--- src/rtl/add_tree_acc.sv ---
// Pipelined N-operand adder tree with a grouped accumulator on its output.
// Each beat carries its own signed/unsigned mode; a group latches its mode on the first beat.
module add_tree_acc #(
   parameter int unsigned WIDTH = 12,
   parameter int unsigned N     = 8,
   parameter int unsigned ACCW  = 24
) (
   input  logic                          clk,
   input  logic                          rst,
   input  logic                          in_valid,
   input  logic [N*WIDTH-1:0]            in_data,
   input  logic                          sus,
   input  logic                          in_first,
   input  logic                          in_last,
   output logic                          tree_valid,
   output logic [WIDTH+$clog2(N)-1:0]    tree_sum,
   output logic                          acc_valid,
   output logic [ACCW-1:0]               acc_sum,
   output logic                          acc_ovf
);

   localparam int unsigned LOG2N = $clog2(N);
   localparam int unsigned TW    = WIDTH + LOG2N;

   if ((N < 2) || ((1 << LOG2N) != N) || (WIDTH < 2) || (ACCW < TW)) begin : g_param_err
      $error("add_tree_acc: illegal WIDTH/N/ACCW combination");
   end

   // Sideband registers sit alongside each tree stage register.
   logic [LOG2N-1:0] vld_q, sus_q, fst_q, lst_q;

   always_ff @(posedge clk or posedge rst) begin
      if (rst) begin
         vld_q <= '0;
         sus_q <= '0;
         fst_q <= '0;
         lst_q <= '0;
      end else begin
         vld_q[0] <= in_valid;
         sus_q[0] <= sus;
         fst_q[0] <= in_first;
         lst_q[0] <= in_last;
         for (int k = 1; k < LOG2N; k++) begin
            vld_q[k] <= vld_q[k-1];
            sus_q[k] <= sus_q[k-1];
            fst_q[k] <= fst_q[k-1];
            lst_q[k] <= lst_q[k-1];
         end
      end
   end

   for (genvar k = 0; k < LOG2N; k++) begin : g_stage
      localparam int unsigned IW = WIDTH + k;
      localparam int unsigned OW = IW + 1;
      localparam int unsigned NO = N >> (k + 1);

      logic [2*NO*IW-1:0] src;
      logic               src_vld;
      logic               src_sus;
      logic [NO*OW-1:0]   sum_d;
      logic [NO*OW-1:0]   sum_q;

      if (k == 0) begin : g_in
         assign src     = in_data;
         assign src_vld = in_valid;
         assign src_sus = sus;
      end else begin : g_mid
         assign src     = g_stage[k-1].sum_q;
         assign src_vld = vld_q[k-1];
         assign src_sus = sus_q[k-1];
      end

      // One extra bit per stage keeps every add exact.
      always_comb begin
         sum_d = '0;
         for (int i = 0; i < NO; i++) begin
            sum_d[i*OW +: OW] = {src_sus & src[(2*i+1)*IW-1], src[2*i*IW +: IW]}
                              + {src_sus & src[(2*i+2)*IW-1], src[(2*i+1)*IW +: IW]};
         end
      end

      always_ff @(posedge clk or posedge rst) begin
         if (rst) begin
            sum_q <= '0;
         end else if (src_vld) begin
            sum_q <= sum_d;
         end
      end
   end

   assign tree_valid = vld_q[LOG2N-1];
   assign tree_sum   = g_stage[LOG2N-1].sum_q;

   logic            beat_first, beat_last, beat_sus;
   logic [ACCW-1:0] acc_q, acc_d, ext;
   logic [ACCW:0]   add;
   logic            mode_q, mode_d, ovf_q, ovf_d, accv_q;

   assign beat_first = fst_q[LOG2N-1];
   assign beat_last  = lst_q[LOG2N-1];
   assign beat_sus   = sus_q[LOG2N-1];

   always_comb begin
      mode_d = mode_q;
      acc_d  = acc_q;
      ovf_d  = ovf_q;
      if (tree_valid && beat_first) begin
         mode_d = beat_sus;
      end
      ext = mode_d ? ACCW'($signed(tree_sum)) : ACCW'(tree_sum);
      add = {1'b0, acc_q} + {1'b0, ext};
      if (tree_valid) begin
         if (beat_first) begin
            acc_d = ext;
            ovf_d = 1'b0;
         end else begin
            acc_d = add[ACCW-1:0];
            if (mode_q) begin
               ovf_d = ovf_q | ((acc_q[ACCW-1] == ext[ACCW-1]) && (add[ACCW-1] != acc_q[ACCW-1]));
            end else begin
               ovf_d = ovf_q | add[ACCW];
            end
         end
      end
   end

   always_ff @(posedge clk or posedge rst) begin
      if (rst) begin
         acc_q  <= '0;
         mode_q <= 1'b0;
         ovf_q  <= 1'b0;
         accv_q <= 1'b0;
      end else begin
         acc_q  <= acc_d;
         mode_q <= mode_d;
         ovf_q  <= ovf_d;
         accv_q <= tree_valid & beat_last;
      end
   end

   assign acc_valid = accv_q;
   assign acc_sum   = acc_q;
   assign acc_ovf   = ovf_q;

endmodule
--- config.mk ---
export PLATFORM = asap7
export DESIGN_NAME = add_tree_acc
export DESIGN_NICKNAME = d
export VERILOG_FILES = /design/src/rtl/add_tree_acc.sv
export SDC_FILE = /design/constraint.sdc
export NUM_CORES = 1
export LEC_CHECK = 0
export ABC_AREA = 1
export BUFFER_PORTS_ARGS = -buffer_cell BUFx2_ASAP7_75t_R
export CORE_MARGIN = 1
export CORE_UTILIZATION = 60
export CORNER = WC
export CTS_BUF_LIST = BUFx16f_ASAP7_75t_R
export DETAILED_ROUTE_END_ITERATION = 16
export PLACE_DENSITY = 0.83
export SLEW_MARGIN = 0
export SYNTH_ARGS = -nofsm -noshare
export SYNTH_HDL_FRONTEND = slang
export SYNTH_SLANG_ARGS = --single-unit
export TNS_END_PERCENT = 100
--- constraint.sdc ---
# times in ps, capacitances in fF
create_clock -name clk -period 924 [get_ports clk]
set_clock_uncertainty 20 [all_clocks]
set_input_delay 138.6 -clock clk [delete_from_list [all_inputs] [get_ports clk]]
set_output_delay 138.6 -clock clk [all_outputs]
set_load 0.5 [all_outputs]
---- Word-level counts from Yosys, hierarchy flattened ----
Index checks and enable logic that the tools add are counted.
cells by class
  equality and inequality tests ........... 2
  bitwise operators ....................... 17
  multiplexer cells ....................... 5
  add/subtract/negate cells ............... 8
  reductions and logical operators ........ 2
operators with widths
  kind                     number
  adder 13 bit             4
  two-way mux 24 bit       2
  adder 14 bit             2
  adder 24 x 24 -> 25 bit  1
  adder 15 bit             1
  AND 1 bit                15
  two-way mux 1 bit        3
  logical AND 1 bit        2
  OR 1 bit                 2
  equality test 1 bit      1
  != test 1 bit            1
word-level totals
  output and inout port bits .............. 42
  flip-flop bits (word level) ............. 134
  word-level logic and storage cells ...... 45
  input port bits ......................... 102

---- Logic depth before layout (Yosys ltp) ----
Gate-level depths: netlist (run 1).
  depth after elaboration ................. 9
  depth in mapped cells ................... 18
  mapped depth without buffers ............ 18

---- Least setup slack after synthesis (run 1) ----
Ideal clock, no wire load.
  kind .................................... in2reg
  start point ............................. in in_data[0]
  end point ............................... reg g_stage[0].sum_q[12]
  library setup time ...................... 37.7 ps
  path buffers ............................ 1
  arrival ................................. 638.3 ps
  cell stages on the path ................. 14
  slack ................................... 228.0 ps
  required time ........................... 866.3 ps
  cell sequence ........................... AND2x2 -> FAx1 -> FAx1 -> AO22x1 -> OA21x2 -> BUFx2 -> FAx1 -> NOR2x1 -> INVx1 -> NAND2x1 -> OA21x2 -> AO221x1 -> XOR2x2 -> AOI21x1
between the ends
  longest elaborated chain between the ends .. 1
ends and longest elaborated chain
  what                  RTL line  source
  start, declared       11        input logic [N*WIDTH-1:0] in_data,
  adder 13 bit          78        + {src_sus & src[(2*i+2)*IW-1], src[(2*i+1)*IW +: IW]};
  end signal, assigned  86        sum_q <= sum_d;
  end, declared         61        logic [NO*OW-1:0] sum_q;
Every way passes these cells.
A chain may end at the register's enable or synchronous reset.

---- Worst setup path after layout (run 1) ----
  start point ............................. reg vld_q[2]
  end point ............................... reg acc_q[23] (netlist: acc_sum[23])
between the ends
  longest elaborated chain between the ends .. 5
ends and longest elaborated chain
  what                             RTL line  source
  start, declared                  30        logic [LOG2N-1:0] vld_q, sus_q, fst_q, lst_q;
  start signal, assigned by index  44        vld_q[k] <= vld_q[k-1];
  logical AND 1 bit                107       if (tree_valid && beat_first) begin
  two-way mux 1 bit                107
  two-way mux 24 bit               110       ext = mode_d ? ACCW'($signed(tree_sum)) : ACCW'(tree_sum);
  adder 24 x 24 -> 25 bit          111       add = {1'b0, acc_q} + {1'b0, ext};
  two-way mux 24 bit               113       if (beat_first) begin
  end signal, assigned             129       acc_q <= '0;
  end signal, assigned             134       acc_q <= acc_d;
  end, declared                    95        logic [ACCW-1:0] acc_q, acc_d, ext;
Several ways; a longest one is shown, not always the timed one.

==> impl_metrics.env, run 1 <==
export IMPL_worst_setup_path_start_kind="flop"
export IMPL_worst_pin_slew_ps=251.4
export IMPL_coreArea_um2=263.3
export IMPL_fin_util_pct=70.09
export IMPL_setup_ws_ps=146.9
export IMPL_period_share_pct=84.10
export IMPL_grt_use_total_pct=10.46
export IMPL_via_per_inst=6.567
export IMPL_wl_m4_um=259
export IMPL_grt_max_degree=83
export IMPL_wl_um=2827
export IMPL_arrival_ps=802
export IMPL_maxCapViolations=0
export IMPL_post_cts_setup_buffer_count=0
export IMPL_slew_limit_headroom_pct=21.44
export IMPL_netlist_area_leader_share_pct=31.74
export IMPL_yosysUniqueCellTypes=33
export IMPL_grt_pass1_vias=10582
export IMPL_syn_cell_area_um2=160.1
export IMPL_cts_root_buf="BUFx16f"
export IMPL_fp_dieW_um=18.33
export IMPL_cts_htree_levels=4
export IMPL_clk_pin_slew_ps=17
export IMPL_period_minus_slack_ps=777.1
export IMPL_cts_resized=0
export IMPL_crit_type="flop to flop"
export IMPL_top_layer="M5"
export IMPL_synth_top_cell_by_area="DFFASRHQNx1"
export IMPL_cts_buffers=17
export IMPL_holdBufCountCts=0
export IMPL_drive_gt1_share_pct=29.44
export IMPL_syn_avg_cell_area_um2=0.1264
export IMPL_row_count=60
export IMPL_drv_slew=0
export IMPL_whs_ps=38.96
export IMPL_timing_fmax_mhz=1287
export IMPL_dp_hpwl_um=2303
export IMPL_syn2layout_area_growth_pct=15.31
export IMPL_end_kind="flop"
export IMPL_worstPathBufferInverterCount=1
export IMPL_die_area_um2=336.1
export IMPL_die_h_um=18.33
export IMPL_pre_cts_ws_ps=155.3
export IMPL_synth_seq_cells=134
export IMPL_synth_cells=1266
export IMPL_setup_viol=0
export IMPL_ys_seq_area_share_pct=31.74
export IMPL_overflow=0
export IMPL_slowest_stage="DFFASRHQNx1"
export IMPL_powerDensity_mw_per_mm2=5013
export IMPL_power_mw=0.9252
export IMPL_path_depth=13
export IMPL_antenna_cells=0
export IMPL_avgRoutedWirePerCell_um=1.694
export IMPL_yosysWarnings=1
export IMPL_clockBufferDepth=2
export IMPL_whs_path_depth=1
export IMPL_setup_tns_ps=0
export IMPL_rsz0062_at_grt="false"
export IMPL_cts_tree="built"
export IMPL_start_util_pct=60.79
export IMPL_holdCritPathClass="input port to flop"
export IMPL_status="finished clean"
export IMPL_path_delay_family="simple AND/OR/NAND/NOR gates"
export IMPL_ant_nets=0
export IMPL_reg2reg_depth=13
export IMPL_ir_drop_v=0.003817
export IMPL_wl_m2_um=1006
export IMPL_hold_viol_final=0
export IMPL_vias=10960
export IMPL_placement_io_buffers=143
export IMPL_cp_max_fo=16
export IMPL_critPathMaxStageDelay_ps=160
export IMPL_dr_wl_m3_um=1500
export IMPL_gp_congestion=0.5324
export IMPL_grt_pass1_wl_um=4757
export IMPL_crit_chain="NOR2x2 -> NAND2x1 -> AOI21x1 -> BUFx2 -> XOR2x2 -> NOR2x1 -> NAND2x1 -> NOR2x1 -> NAND2x1 -> NAND2x2 -> AOI21x1 -> OAI21x1 -> AOI21x1"
export IMPL_clock_latency_ps=84
export IMPL_fin_nets=1665
export IMPL_p_leak_nw=1682
export IMPL_clock_sinks=134
export IMPL_drtPass1Iterations=4
export IMPL_yosys_top_cells_area="DFFASRHQNx1 32%, NOR2x1 9.7%, XOR2x2 8.5%, AO21x1 7.3%, INVx1 5.3%"
export IMPL_io_pins=144
export IMPL_drc_errors=0
export IMPL_cp_required_ps=949
export IMPL_drt_iter0_drc=211
flip-flops by register name (all words and copies together) (netlist names), 3 cells and up:
register,cells
g_stage.sum_q,80
acc_sum,24
tree_sum,15
fst_q,3
lst_q,3
sus_q,3
vld_q,3
cells by family (layout without fill, tap and decap cells):
logic type / Yosys count / after routing / synth area share [%]
AND/OR/NAND/NOR: 398 / 398 / 22.17
AO/OA/AOI/OAI: 359 / 359 / 23.94
other: 1 / 134 / 0.02733
XOR/XNOR: 110 / 110 / 11.03
flip-flops: 134 / 134 / 31.74
adder cells (fa/ha/maj): 36 / 36 / 4.136
buffers and inverters: 228 / 378 / 6.959
area by class of cell:
cell class | count | area, µm²
inverters | 195 | 8.602
flip-flops and latches | 134 | 50.80
clock inverters | 14 | 1.094
multi-input cells | 903 | 98.08
clock buffers | 17 | 5.453
fillers | 1452 | 78.75
well taps | 120 | 3.499
repair buffers | 152 | 11.18
tie cells | 134 | 5.861
cell usage in the layout (no fill, tap or decap), drive strengths merged, types with 15 or more instances in the layout:
cell type / count
AND2: 79
AO21: 133
AO22: 17
AOI21: 65
BUF: 169
DFFASRHQN: 134
FA: 26
INV: 209
NAND2: 100
NOR2: 180
OA21: 51
OAI21: 67
OR2: 15
TIEHI: 134
XNOR2: 24
XOR2: 86
routing by layer:
layer  vias up  track usage (%)
M7           -                0
M6           0                0
M3         524            22.70
M4          64            2.757
M1        4377                -
M5           0            2.445
M2        5995            23.04
through the flow:
step	instance area, µm²	cells
after floorplan	165.9	1399
after global placement	178.0	1638
after detailed placement	178.0	1638
after CTS	184.6	1669
after global routing	184.6	1669
final	184.6	1669
worst register-to-register path, delay by kind of cell, from the launching register on:
kind                   cells  stage delay (ps)
AND/OR/NAND/NOR            7              247
flip-flops                 1              160
AO/OA/AOI/OAI              4              151
buffers and inverters      1               91
XOR/XNOR                   1               74
Yosys cell counts:
cell	count
BUFx6f	2
AO21x1	133
OR4x1	1
INVx1	195
NOR2x2	2
OAI22x1	10
BUFx5	1
XOR2x2	85
TIEHIx1	1
XNOR2x2	24
OA21x2	51
DFFASRHQNx1	134
NOR2x1	178
OR2x2	15
AND3x1	11
BUFx2	29
BUFx3	1
AOI22x1	6
AO221x1	6
OA211x2	1
AOI21x1	65
AND2x2	79
OR3x1	7
XOR2x1	1
NAND2x2	3
MAJx2	10
AO22x1	17
NAND3x1	1
OAI21x1	67
AOI211x1	3
FAx1	26
NAND2x1	97
NOR3x1	4
report_power, final:
part	leakage, nW	switching (mW)	internal, mW
clock	137	0.0628	0.103
combinational	1220	0.271	0.255
sequential	325	0.0510	0.181
total	1680	0.385	0.539
worst paths after layout:
check                         start  slack, ps                  end
max                        vld_q[2]        147          acc_sum[23]
min in group asynchronous       rst         77          acc_sum[10]
min reg2reg                lst_q[1]         47             lst_q[2]
min                         in_last         39             lst_q[0]
max reg2reg                vld_q[2]        147          acc_sum[23]
max in group asynchronous       rst        612  g_stage[0].sum_q[6]
Note: power is estimated with default switching activity, not from simulation.
==> run 2, diff against run 1 <==
--- a/config.mk
+++ b/config.mk
@@ -5,7 +5,7 @@
 export SDC_FILE = /design/constraint.sdc
 export NUM_CORES = 1
 export LEC_CHECK = 0
-export ABC_AREA = 1
+export ABC_AREA = 0
 export BUFFER_PORTS_ARGS = -buffer_cell BUFx2_ASAP7_75t_R
 export CORE_MARGIN = 1
 export CORE_UTILIZATION = 60
==> constraint.sdc (replaced) <==
# times in ps, capacitances in fF
create_clock -name clk -period 780 [get_ports clk]
set_clock_uncertainty 20 [all_clocks]
set_input_delay 117 -clock clk [delete_from_list [all_inputs] [get_ports clk]]
set_output_delay 117 -clock clk [all_outputs]
set_load 0.5 [all_outputs]
==> run 2 against run 1 <==
Net effect:
- sequential cell count did not move
- the flow now finishes with violations (setup timing)
- power rose by 27%
- worst setup slack worse by 150 ps
- clock power rose by 30%
- combinational power rose by 20%
- critical path depth is 4 higher
- first-iteration DRC count increased by 55%
- global-route usage rose by 0.31 points
- register-to-register slack got worse by 150 ps
- core utilization increased by 0.45 points
- critical path type unchanged
- largest cell class unchanged
- sequential power up 38%
==> impl_metrics.env, run 2 <==
export IMPL_fp_dieW_um=18.32
export IMPL_p_leak_nw=1710
export IMPL_combPwrFrac_pct=54.2
export IMPL_switching_share_pct=37.81
export IMPL_placement_io_buffers=143
export IMPL_seqPwrFrac_pct=27.4
export IMPL_synth_seq_cells=134
export IMPL_cts_htree_levels=4
export IMPL_powerDensity_mw_per_mm2=6302
export IMPL_status="finished with violations"
export IMPL_cp_endpoint="g_stage[1].sum_q[27]"
export IMPL_arrival_ps=808
export IMPL_syn2layout_area_growth_pct=16.29
export IMPL_synth_cells=1165
export IMPL_syn_cell_area_um2=159.7
export IMPL_n_fill_cell=1338
export IMPL_cts_tree="built"
export IMPL_drive_gt1_share_pct=45.13
export IMPL_clock_sinks=134
export IMPL_holdBufCountCts=0
export IMPL_cp_max_fo=2
export IMPL_antenna_cells=0
export IMPL_cts_resized=0
export IMPL_whs_ps=13.98
export IMPL_cp_common_cell="MAJx2"
export IMPL_synth_top_cell_by_area="DFFASRHQNx1"
export IMPL_r2r_slack_ps=-5
export IMPL_grt_max_degree=61
export IMPL_maxCapViolations=0
export IMPL_pre_cts_ws_ps=-36.10
export IMPL_r2r_start="g_stage[0].sum_q[39]"
export IMPL_via_per_inst=7.284
export IMPL_top_register="g_stage.sum_q"
export IMPL_synth_ff_type="DFFASRHQNx1"
export IMPL_slew_limit_headroom_pct=30.05
export IMPL_drtPass1Iterations=4
export IMPL_slowest_stage="DFFASRHQNx1"
export IMPL_avgRoutedWirePerCell_um=1.896
export IMPL_largest_reg_flops=80
export IMPL_fin_util_pct=70.54
export IMPL_yosysUniqueCellTypes=42
export IMPL_setup_ws_ps=-4.876
export IMPL_cts_root_buf="BUFx16f"
export IMPL_period_minus_slack_ps=784.9
export IMPL_vias=11414
export IMPL_setup_viol=2
export IMPL_dp_cells=1534
export IMPL_yosysWarnings=1
export IMPL_gp_congestion=0.5543
export IMPL_ant_nets=0
export IMPL_stdcell_count=1567
export IMPL_io_pins=144
export IMPL_netlist_area_leader_share_pct=31.80
export IMPL_r2r_end="g_stage[1].sum_q[27]"
export IMPL_rsz0062_at_grt="true"
export IMPL_grt_use_total_pct=10.77
export IMPL_dp_hpwl_um=2303
export IMPL_clockBufferDepth=2
export IMPL_row_count=60
export IMPL_layout_commonest_cell="BUFx2"
export IMPL_synthArstFlopShare_pct=100.0
export IMPL_wl_um=2971
export IMPL_hold_viol_final=0
export IMPL_grt_pass1_wl_um=4923
export IMPL_drt_iter0_drc=327
export IMPL_violations="setup timing"
export IMPL_ys_top_cells_by_count="134 x DFFASRHQNx1, 105 x INVx1, 102 x AO21x1"
export IMPL_dr_wl_m3_um=1571
export IMPL_wl_m2_um=1040
export IMPL_worst_pin_slew_ps=223.9
export IMPL_clk_pin_slew_ps=19
export IMPL_cp_required_ps=803
export IMPL_critPathMaxStageDelay_ps=93
export IMPL_yosysMostFrequentCell="DFFASRHQNx1"
export IMPL_layout_cells_most_common_list="184 x BUFx2, 134 x DFFASRHQNx1, 134 x TIEHIx1, 102 x INVx1, 102 x AO21x1"
export IMPL_reg2reg_depth=17
export IMPL_die_area_um2=335.4
export IMPL_die_h_um=18.32
export IMPL_drc_errors=0
export IMPL_power_internal_mw=0.7262
export IMPL_overflow=0
export IMPL_placedInstanceArea_um2=177.3
export IMPL_end_kind="flop"
export IMPL_p_switching_mw=0.4426
export IMPL_fin_nets=1562
export IMPL_ir_drop_v=0.004185
export IMPL_yosys_top_cells_area="DFFASRHQNx1 32%, XNOR2x2 9.2%, OA21x2 5.9%, AO21x1 5.6%, MAJx2 5.5%"
export IMPL_ys_seq_area_share_pct=31.80
export IMPL_syn_avg_cell_area_um2=0.1371
export IMPL_coreArea_um2=263.3
export IMPL_crit_type="flop to flop"
export IMPL_drv_slew=0
export IMPL_pwr_share_clk_pct=18.4
export IMPL_holdCritPathClass="input port to flop"
export IMPL_clock_latency_ps=85
export IMPL_grt_pass1_vias=10550
export IMPL_worst_setup_path_start_kind="flop"
export IMPL_timing_fmax_mhz=1274
export IMPL_wl_m4_um=304
export IMPL_design_area_um2=185.7
export IMPL_top_layer="M5"
export IMPL_critPathLaunch="g_stage[0].sum_q[39]"
export IMPL_cts_buffers=17
export IMPL_period_share_pct=100.6
export IMPL_crit_chain="OR2x2 -> MAJx2 -> MAJx2 -> INVx2 -> FAx1 -> INVx1 -> FAx1 -> BUFx2 -> MAJx2 -> OA221x2 -> OR2x2 -> MAJx2 -> MAJx2 -> MAJx2 -> XNOR2x2 -> MAJx2 -> OAI21x1"
export IMPL_start_util_pct=60.66
==> run 2: changes by cell type after synthesis, sizes merged, moves of 24 or more <==
cell | before | now
NOR2 | 180 | 31
INV | 195 | 106
XNOR2 | 24 | 96
MAJ | 10 | 67
OAI21 | 67 | 16
AOI21 | 65 | 16
XOR2 | 86 | 41
OA21 | 51 | 93
BUF | 33 | 72
AO21 | 133 | 102
AND2 | 79 | 50
OR2 | 15 | 41
OA211 | 1 | 25
==> run 2: kinds of logic after synthesis <==
kind of cell	count (synthesis)	synth area share, %
other	1	0.02738
buffers and inverters	178	6.454
adder cells (fa/ha/maj)	93	8.827
flip-flops	134	31.80
XOR/XNOR	137	13.79
AO/OA/AOI/OAI	324	22.18
AND/OR/NAND/NOR	298	16.91
==> run 2: layer usage <==
metal / up-vias / GRT usage (%)
M7: - / 0
M1: 4320 / -
M2: 6342 / 24.25
M6: 0 / 0
M3: 690 / 23.15
M4: 62 / 2.975
M5: 0 / 2.136
==> run 2: worst max-delay path, delay by kind of cell (launching register included) <==
family                     cells  cell delay, ps
adders and majority gates      9             358
DFF                            1              93
and+or+nand+nor                2              84
buffers and inverters          3              78
AOI/OAI and AO/OA              2              66
xor gates and xnor gates       1              42
==> run 2: metrics by stage <==
step	total power, mW	setup TNS, ps
3_5_place_dp	0.9532	-124.4
6_report	1.171	-6.852
2_1_floorplan	0.8758	-42.99
3_3_place_gp	0.9398	-89.10
5_1_grt	1.213	-43.11
4_1_cts	1.170	-4.907
==> run 2: final cells by class <==
class | instances | area [µm²] | share of cell area (%)
clock buffer | 17 | 5.453 | 2.936
clock inverter | 15 | 2.945 | 1.586
inverter | 106 | 4.739 | 2.551
multi-input combinational | 852 | 98.58 | 53.07
sequential | 134 | 50.80 | 27.35
tap | 120 | 3.499 | 1.884
tie | 134 | 5.861 | 3.155
timing repair buffer | 189 | 13.88 | 7.473
==> run 2: power groups by stage <==
stage / Sequential, mW / Combinational (mW) / Clock, mW
after floorplan: 0.283 / 0.593 / 0
after global placement: 0.320 / 0.620 / 0
after detailed placement: 0.322 / 0.631 / 0
after CTS: 0.320 / 0.634 / 0.216
after global routing: 0.327 / 0.664 / 0.222
final: 0.321 / 0.635 / 0.215
==> run 2: repair_timing <==
item	CTS	global route
pin swaps	9	2
setup buffers	1	0
setup endpoints to repair	2	2
==> run 2: worst min-delay path by stage <==
stage | slack (ps) | startpoint | endpoint | depth (start not counted)
finish | 14 | in_last | lst_q[0] | 1
global route | 11 | in_last | lst_q[0] | 1
CTS | 12 | in_last | lst_q[0] | 1
detailed placement | 48 | fst_q[1] | fst_q[2] | 1
global placement | 48 | fst_q[1] | fst_q[2] | 1
floorplan | 47 | fst_q[0] | fst_q[1] | 1
